### src/rtl/instr_sequencer.sv
// Instruction fetch/issue sequencer: fetches words from synchronous program memory,
// issues them to the decoder with a one-cycle strobe, and handles JMP/HALT locally.
module instr_sequencer #(
  parameter int          AW      = 8,
  parameter logic [3:0]  HALT_OP = 4'b1000,
  parameter logic [3:0]  JMP_OP  = 4'b1110
) (
  input  logic          clk,
  input  logic          rst_n,
  input  logic          start,
  output logic          imem_rd,
  output logic [AW-1:0] imem_addr,
  input  logic [17:0]   imem_data,
  output logic [17:0]   id,
  output logic          id_valid,
  input  logic          dec_busy,
  output logic [AW-1:0] pc,
  output logic          halted
);

  typedef enum logic [2:0] {
    S_IDLE,
    S_FETCH,
    S_ISSUE,
    S_WAIT,
    S_HALTED
  } state_t;

  state_t          state_q, state_d;
  logic [AW-1:0]   pc_q, pc_d;
  logic [17:0]     id_q, id_d;
  logic            id_valid_q, id_valid_d;
  logic            imem_rd_q, imem_rd_d;
  logic            halted_q, halted_d;
  logic [3:0]      opcode;

  assign opcode = id_q[17:14];

  // Strobes are computed one cycle ahead so every output comes straight from a flop.
  always_comb begin
    state_d    = state_q;
    pc_d       = pc_q;
    id_d       = id_q;
    id_valid_d = 1'b0;
    imem_rd_d  = 1'b0;
    halted_d   = halted_q;
    case (state_q)
      S_IDLE, S_HALTED: begin
        if (start) begin
          pc_d      = '0;
          halted_d  = 1'b0;
          imem_rd_d = 1'b1;
          state_d   = S_FETCH;
        end
      end
      S_FETCH: begin
        state_d = S_ISSUE;
      end
      S_ISSUE: begin
        id_d       = imem_data;
        id_valid_d = 1'b1;
        state_d    = S_WAIT;
      end
      S_WAIT: begin
        if (opcode == HALT_OP) begin
          halted_d = 1'b1;
          state_d  = S_HALTED;
        end else if (opcode == JMP_OP) begin
          pc_d      = id_q[AW-1:0];
          imem_rd_d = 1'b1;
          state_d   = S_FETCH;
        end else if (!dec_busy) begin
          pc_d      = pc_q + AW'(1);
          imem_rd_d = 1'b1;
          state_d   = S_FETCH;
        end
      end
      default: begin
        state_d = S_IDLE;
      end
    endcase
  end

  always_ff @(posedge clk or negedge rst_n) begin
    if (!rst_n) begin
      state_q    <= S_IDLE;
      pc_q       <= '0;
      id_q       <= '0;
      id_valid_q <= 1'b0;
      imem_rd_q  <= 1'b0;
      halted_q   <= 1'b0;
    end else begin
      state_q    <= state_d;
      pc_q       <= pc_d;
      id_q       <= id_d;
      id_valid_q <= id_valid_d;
      imem_rd_q  <= imem_rd_d;
      halted_q   <= halted_d;
    end
  end

  assign imem_rd   = imem_rd_q;
  assign imem_addr = pc_q;
  assign id        = id_q;
  assign id_valid  = id_valid_q;
  assign pc        = pc_q;
  assign halted    = halted_q;

endmodule

### config.mk
export PLATFORM = ihp-sg13g2
export DESIGN_NAME = instr_sequencer
export DESIGN_NICKNAME = d
export VERILOG_FILES = /design/src/rtl/instr_sequencer.sv
export SDC_FILE = /design/constraint.sdc
export NUM_CORES = 1
export LEC_CHECK = 0
export BUFFER_PORTS_ARGS = -buffer_cell sg13g2_buf_2
export CAP_MARGIN = 20
export CORE_MARGIN = 20
export CORE_UTILIZATION = 50
export DETAILED_ROUTE_END_ITERATION = 12
export PLACE_DENSITY = 0.8
export SLEW_MARGIN = 10
export SYNTH_ARGS = -nofsm -noshare
export SYNTH_HDL_FRONTEND = slang
export SYNTH_SLANG_ARGS = --single-unit
### constraint.sdc
create_clock -name clk -period 1.1 [get_ports clk]
set_input_delay 0.11 -clock clk [delete_from_list [all_inputs] [get_ports clk]]
set_output_delay 0.11 -clock clk [all_outputs]
set_load 0.02 [all_outputs]
==> impl_metrics.py, run 1 <==
metrics = {
    "place": {
        "placed_cell_area_um2": 3308,
        "place_congestion": 0.5602,
        "port_buffers": 58,
        "dp.cells": 208,
        "dpl.hpwl_um": 4773,
    },
    "clock_tree": {
        "cts_max_level": 3,
        "clk_latency_ns": 0.22,
        "cts_made_buffers": 9,
        "clock_sinks": 32,
        "path_clk_slew_ns": 0.04,
        "clockRootBuffer": "buf_4",
        "cts_tree": "done",
        "cts.path.max_buffers": 2,
        "cts_hold_buf": 0,
    },
    "sta": {
        "drv_fanout": 0,
        "hold_viol": 0,
        "finalSetupViolCount": 0,
        "fmax_mhz": 947.0,
        "rsz0062_at_grt": "yes",
        "timing.hold.ws_ns": 0.05926,
        "slew-limit-headroom_pct": 90.62,
        "worst_pin_slew_ns": 0.2351,
        "slew_viol_final": 0,
        "finClkSkew_ns": 0.005184,
        "min_period_over_period_pct": 96.00,
        "min_period_ns": 1.056,
    },
    "floorplanning": {
        "initial_core_util_pct": 54.79,
        "core_region_area_um2": 4997,
        "ios": 59,
        "row_count": 18,
        "die_h_um": 114,
        "die_area_um2": 13000,
        "n_tap_cell": 0,
        "dieWidth_um": 114,
    },
    "hold_path": {
        "hp-class": "input port to flip-flop",
    },
    "critical_path": {
        "critPathMaxFanout": 4,
        "cp-end-kind": "flip-flop",
        "crit_type": "flip-flop to flip-flop",
        "worst_ep_arrival_time_ns": 1.14,
        "crit_path_start_kind": "flip-flop",
        "required_ns": 1.18,
    },
    "cells_and_area": {
        "instances_no_fill": 226,
        "final_area_um2": 3556,
        "nNetsFinal": 250,
        "antenna_cells": 0,
        "layout-drive-gt1-share_pct": 38.50,
        "fin_util_pct": 71.17,
        "area_delta_synth_final_pct": 29.89,
    },
    "logic_synthesis": {
        "synth_top_area_cell": "dfrbpq_1",
        "ys_types": 25,
        "yosysWarnings": 1,
        "synth_top_area_share_pct": 57.26,
        "netlist_instances": 146,
        "ys_top_cells_by_area": "dfrbpq_1 57%, mux2_1 12%, o21ai_1 6.0%",
        "syn_nets": 168,
        "synth_ff_type": "dfrbpq_1",
        "synth-seq-cells": 32,
        "avgSynthCellArea_um2": 18.75,
        "ys_seq_area_share_pct": 57.26,
        "syn-cell-area_um2": 2738,
    },
    "routing": {
        "drt-initial-drc-count": 47,
        "wl_per_cell_um": 26.53,
        "wirelength_um": 5996,
        "drc": 0,
        "drtPass1Iterations": 4,
        "via_per_inst": 5.814,
        "ant_nets": 0,
        "dr_total_vias": 1314,
    },
    "pwr": {
        "power_density_nw_per_um2": 1421,
        "power_leakage_nw": 114.4,
        "ir_drop_uv": 16210,
        "finalPower_mw": 5.053,
    },
    "status": {
        "status": "complete, no violations",
    },
    "grt": {
        "antenna_found_initial": 0,
        "grt_pass1_vias": 1316,
        "grt_max_degree": 9,
        "overflow": 0,
        "grt_pass1_wl_um": 8589,
        "grt_usage_pct": 6.470,
    },
    "job": {
        "drv_cap": 0,
    },
}
## synthesized netlist by cell type (2+ instances only)
library cell  instances
dfrbpq_1             32
mux2_1               18
o21ai_1              18
buf_1                10
inv_1                10
a21oi_1               8
and2_1                8
nor3_1                8
nand2_1               7
nand2b_1              4
nor2_1                4
a21oi_2               2
nand3_1               2
nand3b_1              2
nor4_1                2
or2_1                 2
## registers in the layout, summed over array words and instances (netlist names)
signal     flops
imem_rd        1
halted         1
id            18
state_q        3
id_valid       1
imem_addr      8
## layout by cell type, fill, tap and decap left out, drive strengths merged, types with 2 or more instances in the layout
cell type and n:
nand2b 4, mux2 18, nand3 2, inv 10
o21ai 18, nand2 7, a21oi 10, buf 91
or2 2, nand3b 2, nor4 2, nor3 9
and2 8, nor2 5, dfrbpq 32
## power breakdown
part | switching (mW) | internal, mW
clock network | 0.251 | 0.298
registers | 0.253 | 2.30
logic | 1.04 | 0.912
## metal layers
layer / track usage [%] / vias to the layer above / wire, um
Metal1: - / 682 / -
Metal5: 0 / - / 0
Metal4: 0 / 0 / 240
Metal3: 10.25 / 50 / 2575
Metal2: 16.39 / 582 / 3181
## worst max-delay path, stage by stage, from the launching register on
cell	delay, ns
dfrbpq_2	0.19
nand3b_1	0.15
a21o_1	0.17
nor3_2	0.12
buf_2	0.13
a21oi_2	0.06
o21ai_1	0.10
## final timing paths
path / from / to / slack (ns) / depth (start not counted)
worst max-delay path: state_q[2] / imem_addr[2] / 0.04 / 6
worst min-delay path: imem_data[1] / id[1] / 0.06 / 3
worst max register to register: state_q[2] / imem_addr[2] / 0.04 / 6
worst min register to register: halted / halted / 0.31 / 2
max in group asynchronous: rst_n / imem_rd / 0.68 / 2
min in group asynchronous: rst_n / imem_addr[4] / 0.11 / 1
## area by class of cell
| type | count | area, um2 |
|---|---|---|
| inverters | 10 | 54.43 |
| flip-flops and latches | 32 | 1573 |
| fillers | 230 | 1441 |
| clock buffers | 9 | 130.6 |
| multi-input cells | 93 | 1071 |
| repair buffers | 82 | 727.6 |
## kinds of logic after synthesis
group	share of synthesized area, %
flip-flops	57.26
AO/OA/AOI/OAI	10.54
multiplexers	11.93
buffers and inverters	4.970
AND/OR/NAND/NOR	15.31
## per-stage QoR
step | setup slack [ns] | TNS, ns
6_report | 0.04405 | 0
5_1_grt | -0.03239 | -0.1189
4_1_cts | 0.01152 | 0
3_5_place_dp | 0.01860 | 0
3_3_place_gp | 0.04910 | 0
2_1_floorplan | 0.1058 | 0
## what timing repair did
item | 4_1_cts | 5_1_grt
gates resized for setup | 0 | 13
endpoints found under the setup margin | 0 | 7
setup buffers | 0 | 9
Power figures use the tool's default switching activity.
==> run 2, diff against run 1 <==
--- a/config.mk
+++ b/config.mk
@@ -5,12 +5,14 @@
 export SDC_FILE = /design/constraint.sdc
 export NUM_CORES = 1
 export LEC_CHECK = 0
+export ABC_CLOCK_PERIOD_IN_PS = 1100
 export BUFFER_PORTS_ARGS = -buffer_cell sg13g2_buf_2
 export CAP_MARGIN = 20
 export CORE_MARGIN = 20
 export CORE_UTILIZATION = 50
 export DETAILED_ROUTE_END_ITERATION = 12
 export PLACE_DENSITY = 0.8
+export SETUP_SLACK_MARGIN = 0.1
 export SLEW_MARGIN = 10
 export SYNTH_ARGS = -nofsm -noshare
 export SYNTH_HDL_FRONTEND = slang
==> run 2 against run 1 <==
Sequential power about the same. Sequential share of layout area decreased by 0.69 points. Combinational power increased by 5%. Clock-buffer cell count unchanged. Setup slack improved by 0.044 ns. Highest routed layer unchanged. Utilization increased by 1.4 points. Clock power about the same. Critical path type unchanged. Flip-flop and latch count unchanged. First-iteration DRC count increased by 40%. Via count increased by 0.84%. Final area increased by 1.9%. Critical endpoint is now imem_addr[1]. Critical path depth increased by 1.
==> impl_metrics.py, run 2 (same netlist as run 1, synthesis figures left out) <==
metrics = {
    "status": {
        "status": "complete, no violations",
    },
    "routing": {
        "drt-initial-drc-count": 66,
        "drtPass1Iterations": 4,
        "drc": 0,
        "wl_per_cell_um": 26.26,
        "via_per_inst": 5.711,
        "wirelength_um": 6093,
        "dr_total_vias": 1325,
        "ant_nets": 0,
    },
    "critical_path": {
        "required_ns": 1.19,
        "crit_type": "flip-flop to flip-flop",
        "crit_buf_inv": 2,
        "cp_cell_sequence": "nand3b_1 > buf_2 > a21oi_2 > a21oi_2 > buf_1 > o21ai_1 > nand2b_1",
        "cp-end-kind": "flip-flop",
        "cpMostUsedCell": "a21oi_2",
        "r2r_cells": 7,
        "r2r_slack_ns": 0.09,
        "worst_ep_arrival_time_ns": 1.10,
        "worstReg2RegEnd": "imem_addr[1]",
        "timing.rr.start": "state_q[2]",
        "max_stage_delay_ns": 0.20,
        "worst_path_max_delay_cell": "dfrbpq_2",
        "cp_top_family": "compound AO/OA/AOI/OAI gates",
        "crit_path_start_kind": "flip-flop",
        "startpoint": "state_q[2]",
        "critPathMaxFanout": 4,
        "crit_cells": 7,
    },
    "sta": {
        "min_period_over_period_pct": 92.03,
        "finalSetupViolCount": 0,
        "hold_viol": 0,
        "rsz0062_at_grt": "yes",
        "min_period_ns": 1.012,
        "timing.hold.ws_ns": 0.05693,
        "slew-limit-headroom_pct": 90.49,
        "finClkSkew_ns": 0.005514,
        "slew_viol_final": 0,
        "fmax_mhz": 987.8,
        "worst_pin_slew_ns": 0.2385,
        "fin_tns_setup_ns": 0,
        "drv_fanout": 0,
    },
    "place": {
        "dpl.hpwl_um": 4773,
        "dp.cells": 208,
        "port_buffers": 58,
        "place_congestion": 0.5602,
    },
    "cells_and_area": {
        "final_cell_mix": "63 x buf_2, 26 x dfrbpq_1, 22 x buf_1, 18 x o21ai_1, 18 x mux2_1",
        "instances_no_fill": 232,
        "largest_register_ffs": 18,
        "area_delta_synth_final_pct": 32.41,
        "nNetsFinal": 256,
        "antenna_cells": 0,
        "final_common_cell": "buf_2",
        "layout-drive-gt1-share_pct": 40.95,
    },
    "floorplanning": {
        "core_region_area_um2": 4997,
        "n_tap_cell": 0,
        "initial_core_util_pct": 54.79,
        "ios": 59,
        "dieWidth_um": 114,
        "row_count": 18,
        "die_area_um2": 13000,
        "die_h_um": 114,
    },
    "grt": {
        "overflow": 0,
        "grt_pass1_vias": 1333,
        "antenna_found_initial": 0,
        "grt_usage_pct": 6.552,
        "grt_pass1_wl_um": 8733,
        "grt_max_degree": 9,
    },
    "clock_tree": {
        "path_clk_slew_ns": 0.03,
        "cts.path.max_buffers": 2,
        "clk_latency_ns": 0.22,
        "clockRootBuffer": "buf_4",
        "cts_max_level": 3,
        "cts_made_buffers": 9,
        "clock_sinks": 32,
        "cts_tree": "done",
    },
    "hold_path": {
        "hp-class": "input port to flip-flop",
        "holdPathStages": 3,
        "min_from": "imem_data[1]",
        "min_to": "id[1]",
    },
    "job": {
        "drv_cap": 0,
    },
    "pwr": {
        "power_leakage_nw": 112.8,
        "ir_drop_uv": 8695,
        "power_density_nw_per_um2": 1423,
    },
}
-- run 2: stage by stage --
| step | setup WS (ns) | power (mW) | util, % | instance area, um2 |
|---|---|---|---|---|
| after floorplan | 0.1058 | 3.662 | - | 2738 |
| after global placement | 0.04910 | 4.339 | 66.19 | 3308 |
| after detailed placement | 0.01860 | 4.412 | 66.19 | 3308 |
| after CTS | 0.08502 | 5.030 | 70.15 | 3505 |
| after global routing | 0.008846 | 5.419 | 72.55 | 3625 |
| final | 0.08766 | 5.158 | 72.55 | 3625 |
-- run 2: final cells by class --
type,instances,area [um2]
inverter,10,56.25
timing repair buffer,88,783.8
fill,218,1372
clock buffer,9,130.6
multi-input combinational,93,1076
sequential,32,1579
-- run 2: per-layer routing --
| metal | part of all wire, % | global-route usage, % | wire (um) |
|---|---|---|---|
| Metal2 | 54 | 16.65 | 3270 |
| Metal3 | 42 | 10.34 | 2586 |
| Metal4 | 3.9 | 0 | 236 |
| Metal5 | 0 | 0 | 0 |
-- run 2: where the power goes --
part | switching (mW) | internal [mW] | total (mW)
sequential | 0.253 | 2.31 | 2.56
clock | 0.252 | 0.298 | 0.551
combinational | 1.07 | 0.976 | 2.05
total | 1.57 | 3.58 | 5.16
-- run 2: worst max path at each step --
stage                   end  slack, ns
2_1_floorplan  imem_addr[7]       0.11
3_3_place_gp   imem_addr[5]       0.05
3_5_place_dp   imem_addr[2]       0.02
4_1_cts        imem_addr[2]       0.09
5_1_grt        imem_addr[5]      0.009
6_report       imem_addr[1]       0.09
-- run 2: worst reg2reg max path, stage by stage (launching register included) --
cell	delay [ns]
dfrbpq_2	0.20
nand3b_1	0.13
buf_2	0.11
a21oi_2	0.08
a21oi_2	0.11
buf_1	0.09
o21ai_1	0.08
nand2b_1	0.09
-- run 2: timing repair --
item | CTS | global route
resized for setup | 11 | 10
pin swaps | 7 | 10
hold buffers | 0 | 0
setup buffers | 6 | 9
endpoints found under the setup margin | 8 | 25
